[src/rtl/alu_arbiter_if.sv]
// ALU function encoding shared by the arbiter, the ALU and the requesters,
// plus the bundle of request, ALU-side and response signals around the arbiter.
package alu_arbiter_pkg;
    typedef enum logic [2:0] {
        ALU_ADD = 3'd0,
        ALU_SUB = 3'd1,
        ALU_AND = 3'd2,
        ALU_OR  = 3'd3,
        ALU_XOR = 3'd4
    } alu_func_e;

    localparam int FUNC_W = $bits(alu_func_e);
endpackage

// Handshake rules: a request transfers on an edge where req_valid[i] and
// req_ready[i] are both high, and a response transfers on an edge where
// rsp_valid and rsp_ready are both high. A valid source holds its payload
// stable until the transfer. req_ready is a function of req_valid, so a
// requester must never make req_valid depend on req_ready.
interface alu_arbiter_if #(
    parameter int DATA_W = 8,
    parameter int N_REQ  = 2
);
    import alu_arbiter_pkg::*;
    localparam int ID_W = $clog2(N_REQ);

    // Requester side.
    logic [N_REQ-1:0]        req_valid;
    logic [N_REQ-1:0]        req_ready;
    logic [N_REQ*DATA_W-1:0] req_op_a;
    logic [N_REQ*DATA_W-1:0] req_op_b;
    logic [N_REQ*FUNC_W-1:0] req_func;

    // Shared combinational ALU side.
    logic [DATA_W-1:0]       alu_op_a;
    logic [DATA_W-1:0]       alu_op_b;
    alu_func_e               alu_func;
    logic [DATA_W-1:0]       alu_out;
    logic                    alu_signed_overflow;
    logic                    alu_carry_flag;

    // Response side.
    logic                    rsp_valid;
    logic                    rsp_ready;
    logic [ID_W-1:0]         rsp_id;
    logic [DATA_W-1:0]       rsp_data;
    logic                    rsp_signed_overflow;
    logic                    rsp_carry_flag;

    // The arbiter itself.
    modport slave (
        input  req_valid, req_op_a, req_op_b, req_func,
        output req_ready,
        output alu_op_a, alu_op_b, alu_func,
        input  alu_out, alu_signed_overflow, alu_carry_flag,
        output rsp_valid, rsp_id, rsp_data, rsp_signed_overflow, rsp_carry_flag,
        input  rsp_ready
    );

    // Requesters, the ALU and the response consumer seen together.
    modport master (
        output req_valid, req_op_a, req_op_b, req_func,
        input  req_ready,
        input  alu_op_a, alu_op_b, alu_func,
        output alu_out, alu_signed_overflow, alu_carry_flag,
        input  rsp_valid, rsp_id, rsp_data, rsp_signed_overflow, rsp_carry_flag,
        output rsp_ready
    );
endinterface

[src/rtl/alu_arbiter.sv]
// Round-robin arbiter sharing one combinational ALU between N_REQ requesters.
// The granted request is routed to the ALU and its result is captured in a
// one-entry response register tagged with the requester index.
module alu_arbiter
    import alu_arbiter_pkg::*;
#(
    parameter int DATA_W = 8,
    parameter int N_REQ  = 2,
    parameter int ID_W   = $clog2(N_REQ)
) (
    input  logic        clk,
    input  logic        rst,
    alu_arbiter_if.slave bus
);

    // Rotating priority pointer: index searched first for the next grant.
    logic [ID_W-1:0] ptr;
    logic [ID_W-1:0] grant_id;
    logic            grant_vld;
    logic            can_accept;
    logic            accept;

    // Requester index ptr+k, wrapped into 0..N_REQ-1.
    function automatic logic [ID_W-1:0] wrap_idx(input logic [ID_W-1:0] base, input int k);
        int s;
        s = (int'(base) + k) % N_REQ;
        return s[ID_W-1:0];
    endfunction

    assign can_accept = !bus.rsp_valid || bus.rsp_ready;
    assign accept     = grant_vld && can_accept && !rst;

    // Round-robin search from ptr upwards; scanning downwards lets the
    // lowest offset with a valid request win the last assignment.
    always_comb begin
        grant_vld = 1'b0;
        grant_id  = '0;
        for (int k = N_REQ - 1; k >= 0; k--) begin
            if (bus.req_valid[wrap_idx(ptr, k)]) begin
                grant_vld = 1'b1;
                grant_id  = wrap_idx(ptr, k);
            end
        end
    end

    // One-hot ready to the grantee, only when the response slot can take it.
    always_comb begin
        bus.req_ready = '0;
        if (accept) begin
            bus.req_ready[grant_id] = 1'b1;
        end
    end

    // Route the grantee's operands to the ALU; idle cycles present zeros.
    always_comb begin
        bus.alu_op_a = '0;
        bus.alu_op_b = '0;
        bus.alu_func = alu_func_e'(0);
        if (grant_vld) begin
            bus.alu_op_a = bus.req_op_a[int'(grant_id)*DATA_W +: DATA_W];
            bus.alu_op_b = bus.req_op_b[int'(grant_id)*DATA_W +: DATA_W];
            bus.alu_func = alu_func_e'(bus.req_func[int'(grant_id)*FUNC_W +: FUNC_W]);
        end
    end

    // Response register and pointer: capture on accept, clear on drain.
    always_ff @(posedge clk) begin
        if (rst) begin
            bus.rsp_valid           <= 1'b0;
            bus.rsp_id              <= '0;
            bus.rsp_data            <= '0;
            bus.rsp_signed_overflow <= 1'b0;
            bus.rsp_carry_flag      <= 1'b0;
            ptr                     <= '0;
        end else if (accept) begin
            // A simultaneous drain is covered here: the new result overwrites.
            bus.rsp_valid           <= 1'b1;
            bus.rsp_id              <= grant_id;
            bus.rsp_data            <= bus.alu_out;
            bus.rsp_signed_overflow <= bus.alu_signed_overflow;
            bus.rsp_carry_flag      <= bus.alu_carry_flag;
            ptr                     <= (grant_id == ID_W'(N_REQ - 1)) ? '0 : grant_id + 1'b1;
        end else if (bus.rsp_valid && bus.rsp_ready) begin
            bus.rsp_valid           <= 1'b0;
        end
    end

endmodule
[src/flat_wrapper.sv]
// flat-port wrapper written by rule: the top's interface ports become plain ports
module alu_arbiter_flat import alu_arbiter_pkg::*;
#(
    parameter int DATA_W = 8,
    parameter int N_REQ  = 2,
    parameter int ID_W   = $clog2(N_REQ)
)
  (clk, rst, bus_req_valid, bus_req_op_a, bus_req_op_b, bus_req_func, bus_req_ready, bus_alu_op_a, bus_alu_op_b, bus_alu_func, bus_alu_out, bus_alu_signed_overflow, bus_alu_carry_flag, bus_rsp_valid, bus_rsp_id, bus_rsp_data, bus_rsp_signed_overflow, bus_rsp_carry_flag, bus_rsp_ready);
  alu_arbiter_if #(.DATA_W(DATA_W), .N_REQ(N_REQ)) bus_i ();
  input  logic clk;
  input  logic rst;
  input wire logic [$bits(bus_i.req_valid)-1:0] bus_req_valid;
  input wire logic [$bits(bus_i.req_op_a)-1:0] bus_req_op_a;
  input wire logic [$bits(bus_i.req_op_b)-1:0] bus_req_op_b;
  input wire logic [$bits(bus_i.req_func)-1:0] bus_req_func;
  output wire logic [$bits(bus_i.req_ready)-1:0] bus_req_ready;
  output wire logic [$bits(bus_i.alu_op_a)-1:0] bus_alu_op_a;
  output wire logic [$bits(bus_i.alu_op_b)-1:0] bus_alu_op_b;
  output wire logic [$bits(bus_i.alu_func)-1:0] bus_alu_func;
  input wire logic [$bits(bus_i.alu_out)-1:0] bus_alu_out;
  input wire logic [$bits(bus_i.alu_signed_overflow)-1:0] bus_alu_signed_overflow;
  input wire logic [$bits(bus_i.alu_carry_flag)-1:0] bus_alu_carry_flag;
  output wire logic [$bits(bus_i.rsp_valid)-1:0] bus_rsp_valid;
  output wire logic [$bits(bus_i.rsp_id)-1:0] bus_rsp_id;
  output wire logic [$bits(bus_i.rsp_data)-1:0] bus_rsp_data;
  output wire logic [$bits(bus_i.rsp_signed_overflow)-1:0] bus_rsp_signed_overflow;
  output wire logic [$bits(bus_i.rsp_carry_flag)-1:0] bus_rsp_carry_flag;
  input wire logic [$bits(bus_i.rsp_ready)-1:0] bus_rsp_ready;
  assign bus_i.req_valid = bus_req_valid;
  assign bus_i.req_op_a = bus_req_op_a;
  assign bus_i.req_op_b = bus_req_op_b;
  assign bus_i.req_func = bus_req_func;
  assign bus_req_ready = bus_i.req_ready;
  assign bus_alu_op_a = bus_i.alu_op_a;
  assign bus_alu_op_b = bus_i.alu_op_b;
  assign bus_alu_func = bus_i.alu_func;
  assign bus_i.alu_out = bus_alu_out;
  assign bus_i.alu_signed_overflow = bus_alu_signed_overflow;
  assign bus_i.alu_carry_flag = bus_alu_carry_flag;
  assign bus_rsp_valid = bus_i.rsp_valid;
  assign bus_rsp_id = bus_i.rsp_id;
  assign bus_rsp_data = bus_i.rsp_data;
  assign bus_rsp_signed_overflow = bus_i.rsp_signed_overflow;
  assign bus_rsp_carry_flag = bus_i.rsp_carry_flag;
  assign bus_i.rsp_ready = bus_rsp_ready;
  alu_arbiter #(.DATA_W(DATA_W), .N_REQ(N_REQ), .ID_W(ID_W)) u_core (.clk(clk), .rst(rst), .bus(bus_i));
endmodule
[config.mk]
export PLATFORM = asap7
export DESIGN_NAME = alu_arbiter_flat
export DESIGN_NICKNAME = d
export VERILOG_FILES = /design/src/rtl/alu_arbiter_if.sv /design/src/rtl/alu_arbiter.sv /design/src/flat_wrapper.sv
export SDC_FILE = /design/constraint.sdc
export NUM_CORES = 1
export LEC_CHECK = 0
export BUFFER_PORTS_ARGS = -buffer_cell BUFx4_ASAP7_75t_R
export CORE_MARGIN = 1
export CORE_UTILIZATION = 44
export CORNER = TC
export CTS_BUF_LIST = BUFx2_ASAP7_75t_R BUFx4_ASAP7_75t_R BUFx8_ASAP7_75t_R
export DETAILED_ROUTE_END_ITERATION = 12
export MAX_ROUTING_LAYER = M5
export PLACE_DENSITY = 0.95
export SETUP_SLACK_MARGIN = 15.0
export SLEW_MARGIN = 40
export SYNTH_ARGS = -nofsm -noshare
export SYNTH_HDL_FRONTEND = slang
export SYNTH_SLANG_ARGS = --single-unit
[constraint.sdc]
# times in ps, capacitances in fF
create_clock -name clk -period 365 [get_ports clk]
set_input_delay 18.25 -clock clk [delete_from_list [all_inputs] [get_ports clk]]
set_output_delay 18.25 -clock clk [all_outputs]
set_load 0.5 [all_outputs]
# Word level (Yosys, flattened, before mapping)
# Index checks and enable logic that the tools add are counted.
[op_classes]
add_sub_neg = 2
multipliers = 1
magnitude_cmp = 4
shifts = 3
muxes = 17
n_reduce_logical = 8
[ops]
columns = ["operator", "n"]
rows = [
  ["variable part select 16 x 5 -> 8 bit", 2],
  ["variable part select 6 x 32 -> 3 bit", 1],
  ["two-way mux 8 bit", 2],
  ["two-way mux 1 bit", 12],
  ["less-than comparator 1 x 2 -> 1 bit, second input constant", 3],
  ["logical AND 1 bit", 4],
  ["multiplier 1 x 2 -> 3 bit, second input constant", 1],
  ["two-way mux 3 bit", 1],
  ["adder 1 bit, second input constant", 2],
  ["logical NOT 1 bit", 2],
  ["two-way mux 2 bit", 1],
  ["nonzero test 2 bit", 1],
  ["demux 1 bit (select 1 bit)", 1],
  ["greater-or-equal comparator 1 bit, second input constant", 1],
  ["logical OR 1 bit", 1],
]
[word_totals]
reg_bits = 13

# Longest topological paths before layout
# Gate-level depths: netlist (run 1).
[logic_depth]
ltp_word = 10
depth_mapped = 4

# Worst setup path after synthesis (run 1)
# OpenSTA, ideal clock, no wires.
[synth_path]
path_kind = "register -> register"
start = "register, netlist name u_core.bus.rsp_valid"
end = "register, netlist name u_core.bus.rsp_carry_flag"
setup_time_ps = 5.7
arrival_ps = 167.4
required_ps = 359.3
path_slack_ps = 191.9
path_stages_with_launch = 5
synth_period_minus_slack_ps = 173.1
cell_sequence = "DFFHQNx1 OR2x2 OA211x2 BUFx6f AO21x2"
[synth_between]
elab_chain_len = 4
[synth_lines]
columns = ["element", "line_no", "source"]
rows = [
  ["logical NOT 1 bit", "alu_arbiter.sv:30", "assign can_accept = !bus.rsp_valid || bus.rsp_ready;"],
  ["logical OR 1 bit", "alu_arbiter.sv:30", ""],
  ["logical AND 1 bit (2 in series)", "alu_arbiter.sv:31", "assign accept = grant_vld && can_accept && !rst;"],
]
# No other way between the ends.
# A chain may end at the register's enable or synchronous reset.

# Worst setup path after layout (run 1)
[layout_path]
start = "register u_core.ptr"
end = "output port bus_alu_func[2]"
[layout_between]
elab_chain_len = 8
word_cells_on_any_way = 12
cone_classes = "add/sub (1); mul (1); shift (1); mux (9)"
[layout_lines]
columns = ["element", "line_no", "source"]
rows = [
  ["from (decl)", "alu_arbiter.sv:17", "logic [ID_W-1:0] ptr;"],
  ["from (signal assigned)", "alu_arbiter.sv:82", "ptr <= (grant_id == ID_W'(N_REQ - 1)) ? '0 : grant_id + 1'b1;"],
  ["adder 1 bit", "alu_arbiter.sv:26", "s = (int'(base) + k) % N_REQ;"],
  ["two-way mux 1 bit (implied by the code) (2 in series)", "alu_arbiter.sv:39", "if (bus.req_valid[wrap_idx(ptr, k)]) begin"],
  ["two-way mux 1 bit (2 in series)", "alu_arbiter.sv:39", ""],
  ["multiplier 1 x 2 -> 3 bit", "alu_arbiter.sv:62", "bus.alu_func = alu_func_e'(bus.req_func[int'(grant_id)*FUNC_W +: FUNC_W]);"],
  ["variable part select 6 x 32 -> 3 bit", "alu_arbiter.sv:62", ""],
  ["two-way mux 3 bit (*)", "alu_arbiter.sv:59", "if (grant_vld) begin"],
  ["to (decl)", "flat_wrapper.sv:19", "output wire logic [$bits(bus_i.alu_func)-1:0] bus_alu_func;"],
]
# Every way passes the cells marked *; elsewhere a longest branch is shown, timed or not. The select of a mux whose other input is x is not followed.

==> summary.txt, run 1 <==
Drt
  – M2 WL: 110 um
  – Vias per cell: 6.212
  – Final Routed Wirelength: 421 um
  – WL M4: 57 um
  – M3 routed WL: 184 um
  – DRT iter0 DRCs: 53
  – DRC viols: 0
  – Post-DR wirelength/cell: 1.863 um
  – Antenna Nets Post-Route: 0
  – Pre-antenna DRT Iters: 3
  – Routed vias: 1,404

Logic synthesis
  – Post-synth cell types: 18
  – Synth Register Bits: 13
  – Post-synth top area share: 29.58%
  – Synthesized area per cell: 0.1165 um^2
  – Synthesized instance count: 110
  – Seq/Total Area, Yosys: 29.58%
  – Top post-synthesis cells by area: DFFHQNx1 30%, OA211x2 27%, AO21x1 14%, AO21x2 8.0%, BUFx2 4.6%
  – Post-Syn Area: 12.82 um^2
  – Area leader, netlist: DFFHQNx1
  – Yosys Warn Count: 1
  – Syn_nets: 163

Floorplanning
  – Core Rows: 19
  – Chip height: 7.396 um
  – Die area: 54.70 um^2
  – Num ports: 86
  – Core region area: 27.43 um^2
  – Die width: 7.396 um
  – Starting Density: 46.73%

Power and ir drop
  – Int Pwr: 94.19 uW
  – Power share of the combinational group: 42.3%
  – Clock network fraction of total power: 19.8%
  – Power density over the cells: 5785 nW/um^2
  – Flop pwr share: 37.9%
  – Sw Pwr: 32.89 uW
  – Sw Share: 25.88%
  – Pleak: 21.83 nW
  – Peak supply drop: 2.900 mV

Layout
  – Share of cells above drive strength 1: 71.81%
  – Final Util: 80.12%
  – # fillers: 138
  – Multi-input gate area: 7.377 um^2
  – Ant diodes: 0
  – Non-Filler Instances: 226
  – Reg area: 3.791 um^2
  – Fin nets: 242
  – Area growth syn-to-layout: 71.44%

Run status
  – Outcome: finished, final reports clean

Timing
  – RSZ-0062 raised after global routing: no
  – Setup ws final: 51.77 ps
  – Slew @ Worst Pin: 128.5 ps
  – Setup skew after layout: 2.726 ps
  – Sum Neg Setup Slack: 0 ps
  – Final setup viols: 0
  – Post-route minimum period: 313.2 ps
  – Slew Limit Fails: 0
  – Final hold vios: 0
  – Fmax: 3193 MHz
  – Final period utilization: 85.82%
  – Headroom to the max-slew limit: 59.84%

Setup path
  – CP arrival: 295 ps
  – Crit start category: register
  – Critical path class: register to primary output
  – Slowest stage delay, CP: 103 ps
  – Crit-path cells: NAND2x1 -> AND2x2 -> AO21x1 -> BUFx4
  – Crit. End Element: primary output
  – Worst path slowest cell: DFFHQNx1
  – Critical Path RT: 347 ps
  – Critical path buffers and inverters: 1
  – Crit-path leading delay family: flip-flops
  – CP Max Fanout: 21

Clocking
  – Clock tree buffer depth: 2
  – Htree depth: 1
  – Clk root buf: BUFx2
  – Clock latency at the later pin of the worst-skew pair: 42 ps
  – Clk sinks: 13
  – Clock slew at reported path FFs: 25 ps
  – CTS tree: built
  – TritonCTS buffer count: 3
  – PostCTS Resize Cnt: 0

Placed design
  – Placer Congestion: 0.5413
  – Dpl ws: 103.3 ps
  – Final HPWL DP: 359.6 um
  – Placed Cells: 221
  – I/O Buffers: 85

Global routing
  – Remaining Overflow, GRT: 0
  – Gr usage total: 12.22%
  – Vias in the first global route: 1,528
  – Largest net degree at the start of global routing: 23
  – First-pass GRT wire length: 635 um

Flow run
  – Maxcap violations: 0

Worst hold path
  – Hold/Removal Path Class: input pin to register
## registers in the layout (all words and copies together) (netlist names)
| signal | flops |
|---|---|
| u_core.bus.rsp_id | 1 |
| u_core.bus.rsp_signed_overflow | 1 |
| u_core.bus.rsp_valid | 1 |
| u_core.ptr | 1 |
| u_core.bus.rsp_data | 8 |
| u_core.bus.rsp_carry_flag | 1 |
## path summary, 6_finish.rpt
check                          from                      to  slack [ps]  cells past startpoint
setup / recovery         u_core.ptr         bus_alu_func[2]          52                      4
hold reg to reg   u_core.bus.rsp_id       u_core.bus.rsp_id          74                      2
setup reg to reg         u_core.ptr       u_core.bus.rsp_id         151                      3
hold / removal       bus_alu_out[0]  u_core.bus.rsp_data[0]           4                      2
## repair_timing
action / 4_1_cts / 5_1_grt
endpoints found under the hold margin: 2 / 0
setup buffers: 0 / 0
hold buffers: 1 / 0
## layout by cell type (no fill, tap or decap), types with 4 or more instances in the layout
| cell type | netlist | routed |
|---|---|---|
| BUFx4 | 0 | 85 |
| OA211x2 | 30 | 30 |
| AO21x1 | 20 | 20 |
| DFFHQNx1 | 13 | 13 |
| INVx1 | 12 | 12 |
| AO21x2 | 10 | 10 |
| BUFx2 | 8 | 5 |
| NOR2x1 | 4 | 4 |
## logic make-up after synthesis
group,share of synthesized area (%)
compound gates,51.19
flops,29.58
buf+inv,12.86
simple gates,6.371
## cell type report
| class | count | area share, % |
|---|---|---|
| Multi-Input combinational cell | 71 | 33.58 |
| Sequential cell | 13 | 17.25 |
| Inverter | 14 | 2.986 |
| Clock buffer | 4 | 1.327 |
| Tap cell | 38 | 5.043 |
| Timing Repair Buffer | 86 | 39.81 |
## through the flow
step           instance area (um^2)  hold slack (ps)  total power, mW
3_3_place_gp                  21.61            41.44           0.1025
2_1_floorplan                 12.82            12.96          0.07311
4_1_cts                       21.97            4.656           0.1275
3_5_place_dp                  21.61            41.33           0.1036
6_report                      21.97            4.287           0.1271
5_1_grt                       21.97            2.989           0.1306
## layer usage
| metal | share of wire [%] | GRT usage (%) |
|---|---|---|
| M3 | 44 | 18.92 |
| M5 | 16 | 7.749 |
| M6 | 0 | - |
| M2 | 26 | 15.81 |
| M4 | 14 | 3.831 |
| M7 | 0 | - |
## Yosys cell counts
cell type  number
DFFHQNx1       13
AOI211x1        1
AND2x2          1
BUFx2           8
INVx1          12
OR3x1           1
AND4x2          1
NAND2x1         1
INVx3           1
INVx2           1
OA211x2        30
AO21x1         20
BUFx3           3
OR2x2           1
BUFx6f          1
NOR2x1          4
AOI21x1         1
AO21x2         10
## power by group through the flow
stage / Combinational, mW / Sequential [mW] / Clock [mW]
global placement: 0.0529 / 0.0496 / 0
detailed placement: 0.0538 / 0.0499 / 0
global route: 0.0558 / 0.0484 / 0.0264
finish: 0.0537 / 0.0482 / 0.0252
CTS: 0.0541 / 0.0482 / 0.0252
floorplan: 0.0246 / 0.0485 / 0
No activity file was read; power rests on OpenSTA's default activity.
==> run 2, diff against run 1 <==
--- a/config.mk
+++ b/config.mk
@@ -7,12 +7,12 @@
 export LEC_CHECK = 0
 export BUFFER_PORTS_ARGS = -buffer_cell BUFx4_ASAP7_75t_R
 export CORE_MARGIN = 1
-export CORE_UTILIZATION = 44
+export CORE_UTILIZATION = 25
 export CORNER = TC
 export CTS_BUF_LIST = BUFx2_ASAP7_75t_R BUFx4_ASAP7_75t_R BUFx8_ASAP7_75t_R
 export DETAILED_ROUTE_END_ITERATION = 12
 export MAX_ROUTING_LAYER = M5
-export PLACE_DENSITY = 0.95
+export PLACE_DENSITY = 0.63
 export SETUP_SLACK_MARGIN = 15.0
 export SLEW_MARGIN = 40
 export SYNTH_ARGS = -nofsm -noshare
==> run 2 against run 1 <==
  * Die area increased by 53%
  * Maximum frequency rose by 28%
  * Clock power down 3%
  * Core utilization shrank 35 points
  * Worst setup slack improved by 69 ps
  * First-iteration DRC count is 87% lower
  * Wire length is 3.8% lower
  * Power fell by 0.55%
  * Via count shrank 1.5%
  * Flip-flop and latch count unchanged
  * Hold slack improved by 1.2 ps
  * Sequential power down 3%
  * Critical path type unchanged
  * Critical endpoint is now bus_req_ready[0]
==> summary.txt, run 2 (synthesis results as in run 1) <==
Timing
  – RSZ-0062 raised after global routing: no
  – Slew @ Worst Pin: 73.71 ps
  – Sum Neg Setup Slack: 0 ps
  – Final setup viols: 0
  – Final period utilization: 66.89%
  – Slew Limit Fails: 0
  – Final hold vios: 0
  – Setup skew after layout: 1.970 ps
  – Headroom to the max-slew limit: 76.97%
  – Post-route minimum period: 244.1 ps
  – Setup ws final: 120.9 ps
  – Fmax: 4096 MHz
  – Hold slack: 5.467 ps

Layout
  – Non-Filler Instances: 241
  – Commonest non-fill, non-tap cell in the layout: BUFx4
  – Ant diodes: 0
  – Share of cells above drive strength 1: 71.96%
  – Most flops, register: u_core.bus.rsp_data
  – Final Instance Area: 22.47 um^2
  – Area growth syn-to-layout: 75.31%
  – Max reg flops: 8
  – Reg area: 3.791 um^2
  – Multi-input gate area: 7.377 um^2
  – Final Util: 44.90%
  – Fin nets: 243
  – # fillers: 254
  – Most frequent cells in the layout: 85 x BUFx4, 30 x OA211x2, 20 x AO21x1

Placed design
  – Placed Cells: 236
  – Placed instance area: 22.10 um^2
  – I/O Buffers: 85
  – Final HPWL DP: 335.4 um
  – Placer Congestion: 0.6020
  – Dpl ws: 165.2 ps

Clocking
  – Clock slew at reported path FFs: 24 ps
  – Clk sinks: 13
  – Clk root buf: BUFx2
  – Setup bufs post-CTS: 0
  – Clock tree buffer depth: 2
  – Clock latency at the later pin of the worst-skew pair: 41 ps
  – Htree depth: 1
  – CTS tree: built
  – TritonCTS buffer count: 3

Floorplanning
  – Die width: 9.159 um
  – Die area: 83.89 um^2
  – Core region area: 50.04 um^2
  – Num ports: 86
  – Starting Density: 25.61%
  – Core Rows: 26
  – Chip height: 9.159 um

Global routing
  – Largest net degree at the start of global routing: 23
  – Vias in the first global route: 1,319
  – Remaining Overflow, GRT: 0
  – Gr usage total: 7.679%
  – First-pass GRT wire length: 646 um

Drt
  – Antenna Nets Post-Route: 0
  – Vias per cell: 5.739
  – Post-DR wirelength/cell: 1.680 um
  – Final Routed Wirelength: 405 um
  – Routed vias: 1,383
  – DRT iter0 DRCs: 7
  – Pre-antenna DRT Iters: 4
  – DRC viols: 0

Setup path
  – Crit start category: register
  – Crit-path cells: NOR2x1 -> OR3x1 -> NOR2x1 -> BUFx4
  – Crit. End Element: primary output
  – CP arrival: 226 ps
  – CP Max Fanout: 11
  – Critical path class: register to primary output
  – Critical Path RT: 347 ps
  – Worst path slowest cell: DFFHQNx1
  – CP most frequent cell: NOR2x1
  – Slowest stage delay, CP: 62 ps

Worst hold path
  – Hold/Removal Path Class: input pin to register

Power and ir drop
  – Peak supply drop: 0.9671 mV
  – Power Total: 126.4 uW
  – Pleak: 21.97 nW
  – Power density over the cells: 5626 nW/um^2

Flow run
  – Maxcap violations: 0

Run status
  – Outcome: finished, final reports clean
run 2: cell count changes in the layout (fill, tap and decap cells not counted):
cell / change
BUFx3: +1
run 2: cell type report:
type | count | area share (%)
Tap cell | 52 | 6.749
Timing Repair Buffer | 87 | 39.33
Multi-Input combinational cell | 71 | 32.84
Clock buffer | 4 | 1.298
Sequential cell | 13 | 16.87
Inverter | 14 | 2.920
run 2: path summary, 6_finish.rpt:
| path | from | endpoint | slack [ps] | cells past startpoint |
|---|---|---|---|---|
| hold reg to reg | u_core.bus.rsp_id | u_core.bus.rsp_id | 72 | 2 |
| setup / recovery | u_core.bus.rsp_valid | bus_req_ready[0] | 121 | 4 |
| hold / removal | bus_alu_out[5] | u_core.bus.rsp_data[5] | 5 | 2 |
| setup reg to reg | u_core.bus.rsp_valid | u_core.bus.rsp_data[4] | 183 | 3 |
run 2: power breakdown:
group	internal (mW)	leakage, nW	switching, mW
Combinational	0.0378	18.8	0.0173
Clock	0.0111	0.273	0.0133
Sequential	0.0457	2.94	0.00120
run 2: critical path: cells and delay by family (launching register included):
kind	cells	cell delay [ps]
buf+inv	1	25
flops	1	62
simple gates	3	97
run 2: repair_timing:
| action | 4_1_cts | 5_1_grt |
|---|---|---|
| endpoints found under the hold margin | 2 | 0 |
| gates resized for setup | 0 | 0 |
| hold buffers | 1 | 0 |
run 2: metal layers:
layer,GRT usage [%],share of wire [%],up-vias,wire (um)
M1,-,-,557,-
M2,14.29,42,665,171
M3,9.124,37,135,150
M4,3.161,14,26,58
M5,2.703,6.2,0,25
M6,-,0,0,0
M7,-,0,-,0
==> run 3, diff against run 2 <==
==> constraint.sdc (replaced) <==
# times in ps, capacitances in fF
create_clock -name clk -period 239 [get_ports clk]
set_input_delay 11.95 -clock clk [delete_from_list [all_inputs] [get_ports clk]]
set_output_delay 11.95 -clock clk [all_outputs]
set_load 0.5 [all_outputs]
==> run 3 against run 2 <==
  * Core utilization up 2.3 points
  * Hold slack got worse by 1.5 ps
  * Largest power group unchanged
  * Highest routed layer unchanged
  * Clock power grew 54%
  * Sequential power is 53% higher
  * First-iteration DRC count rose by 110%
==> summary.txt, run 3 (synthesis results as in run 1) <==
Run status
  – Outcome: finished, final reports clean

Drt
  – Post-DR wirelength/cell: 1.652 um
  – DRT iter0 DRCs: 15
  – Routed vias: 1,461
  – Vias per cell: 5.775
  – Pre-antenna DRT Iters: 4
  – Antenna Nets Post-Route: 0
  – DRC viols: 0
  – Final Routed Wirelength: 418 um

Global routing
  – Grt peak-use layer: M2
  – First-pass GRT wire length: 665 um
  – Gr usage total: 7.743%
  – M4 Use GR: 2.538%
  – Largest net degree at the start of global routing: 23
  – Remaining Overflow, GRT: 0
  – M2 Use GR: 14.96%
  – Vias in the first global route: 1,414
  – M3 Use GR: 9.308%

Clocking
  – Htree depth: 1
  – Clock slew at reported path FFs: 24 ps
  – Clock latency at the later pin of the worst-skew pair: 41 ps
  – Clk root buf: BUFx2
  – TritonCTS buffer count: 3
  – Clk sinks: 13
  – Clock tree buffer depth: 2
  – CTS tree: built

Layout
  – Fin nets: 255
  – Most flops, register: u_core.bus.rsp_data
  – Area growth syn-to-layout: 84.41%
  – Commonest non-fill, non-tap cell in the layout: BUFx4
  – Share of cells above drive strength 1: 74.13%
  – Max reg flops: 8
  – Most frequent cells in the layout: 85 x BUFx4, 30 x OA211x2, 20 x AO21x1
  – Ant diodes: 0

Floorplanning
  – Starting Density: 25.61%
  – Die area: 83.89 um^2
  – Num ports: 86
  – Core Rows: 26
  – Die width: 9.159 um
  – Chip height: 9.159 um
  – Core region area: 50.04 um^2

Placed design
  – I/O Buffers: 85
  – Dpl ws: 48.61 ps
  – Placer Congestion: 0.5811
  – Final HPWL DP: 335.2 um

Setup path
  – CP arrival: 219 ps
  – Crit start category: register
  – Crit-path cells: BUFx6f -> OA211x2 -> AO21x1 -> BUFx4
  – Slowest stage delay, CP: 61 ps
  – Critical path class: register to primary output
  – Stages on worst setup path: 4
  – Worst path slowest cell: DFFHQNx1
  – Crit. End Element: primary output
  – Worst R2R Path Depth: 3
  – Critical Path RT: 227 ps
  – CP Max Fanout: 20
  – Crit-path leading delay family: flip-flops
  – Critical path buffers and inverters: 2

Timing
  – Headroom to the max-slew limit: 76.44%
  – Fmax: 4336 MHz
  – Sum Neg Setup Slack: 0 ps
  – Post-route minimum period: 230.6 ps
  – Final period utilization: 96.50%
  – Hold slack: 3.994 ps
  – Setup ws final: 8.366 ps
  – Final setup viols: 0
  – Slew @ Worst Pin: 75.38 ps
  – RSZ-0062 raised after global routing: yes
  – Final hold vios: 0
  – Setup skew after layout: 2.216 ps
  – Slew Limit Fails: 0

Power and ir drop
  – Pleak: 23.30 nW
  – Peak supply drop: 1.572 mV
  – Power density over the cells: 8417 nW/um^2

Worst hold path
  – Hold/Removal Path Class: input pin to register
  – Hold Path Depth: 3

Flow run
  – Maxcap violations: 0
run 3: cell count changes in the layout (fill, tap and decap cells not counted):
| cell | before | now |
|---|---|---|
| AND2x4 | 0 | 1 |
| NOR2x2 | 0 | 1 |
| BUFx2 | 5 | 15 |
| BUFx6f | 0 | 1 |
| NOR2x1 | 4 | 3 |
| AND2x6 | 0 | 1 |
| AND2x2 | 1 | 0 |
run 3: report_power, final:
group          switching (mW)  internal (mW)
Combinational          0.0279         0.0616
Sequential            0.00215         0.0697
Clock                  0.0206         0.0170
Total                  0.0506          0.148
run 3: worst paths after layout:
path / startpoint / endpoint / slack (ps)
hold / removal: rst / u_core.bus.rsp_valid / 4
setup / recovery: u_core.ptr / bus_alu_op_a[2] / 8
setup reg to reg: u_core.bus.rsp_valid / u_core.bus.rsp_data[4] / 49
hold reg to reg: u_core.bus.rsp_id / u_core.bus.rsp_id / 73
run 3: worst reg2reg max path: cells and delay by family, from the launching register on:
family	cells	stage delay (ps)
AOI/OAI and AO/OA	2	85
DFF	1	67
and+or+nand+nor	1	35
run 3: area by class of cell:
| class | instances | area (um^2) |
|---|---|---|
| inverter | 14 | 0.6561 |
| multi-input combinational | 72 | 7.669 |
| sequential | 13 | 3.791 |
| clock buffer | 4 | 0.2916 |
| fill | 249 | 26.40 |
| timing repair buffer | 98 | 9.710 |
| tap | 52 | 1.516 |
run 3: metal layers:
metal / share of wire [%] / vias to the layer above / wire length (um)
M7: 0 / - / 0
M6: 0 / 0 / 0
M5: 6.2 / 0 / 26
M4: 12 / 29 / 50
M3: 38 / 123 / 159
M2: 44 / 727 / 182
M1: - / 582 / -
run 3: stage by stage:
stage                     total power, mW  cell area, um^2  utilization, %  cells
after floorplan                    0.1116            12.82               -    110
after global placement             0.1580            22.10           44.17    236
after detailed placement           0.1585            22.10           44.17    236
after CTS                          0.1976            23.17           46.30    248
after global routing               0.2062            23.63           47.23    253
final                              0.1989            23.63           47.23    253
run 3: timing repair:
item | in CTS | in global routing
pin swaps | 1 | 3
setup buffers | 1 | 0
hold endpoints to repair | 8 | 4
cloned | 0 | 1
setup endpoints to repair | 20 | 21
gates resized for setup | 4 | 1
hold buffers | 7 | 4
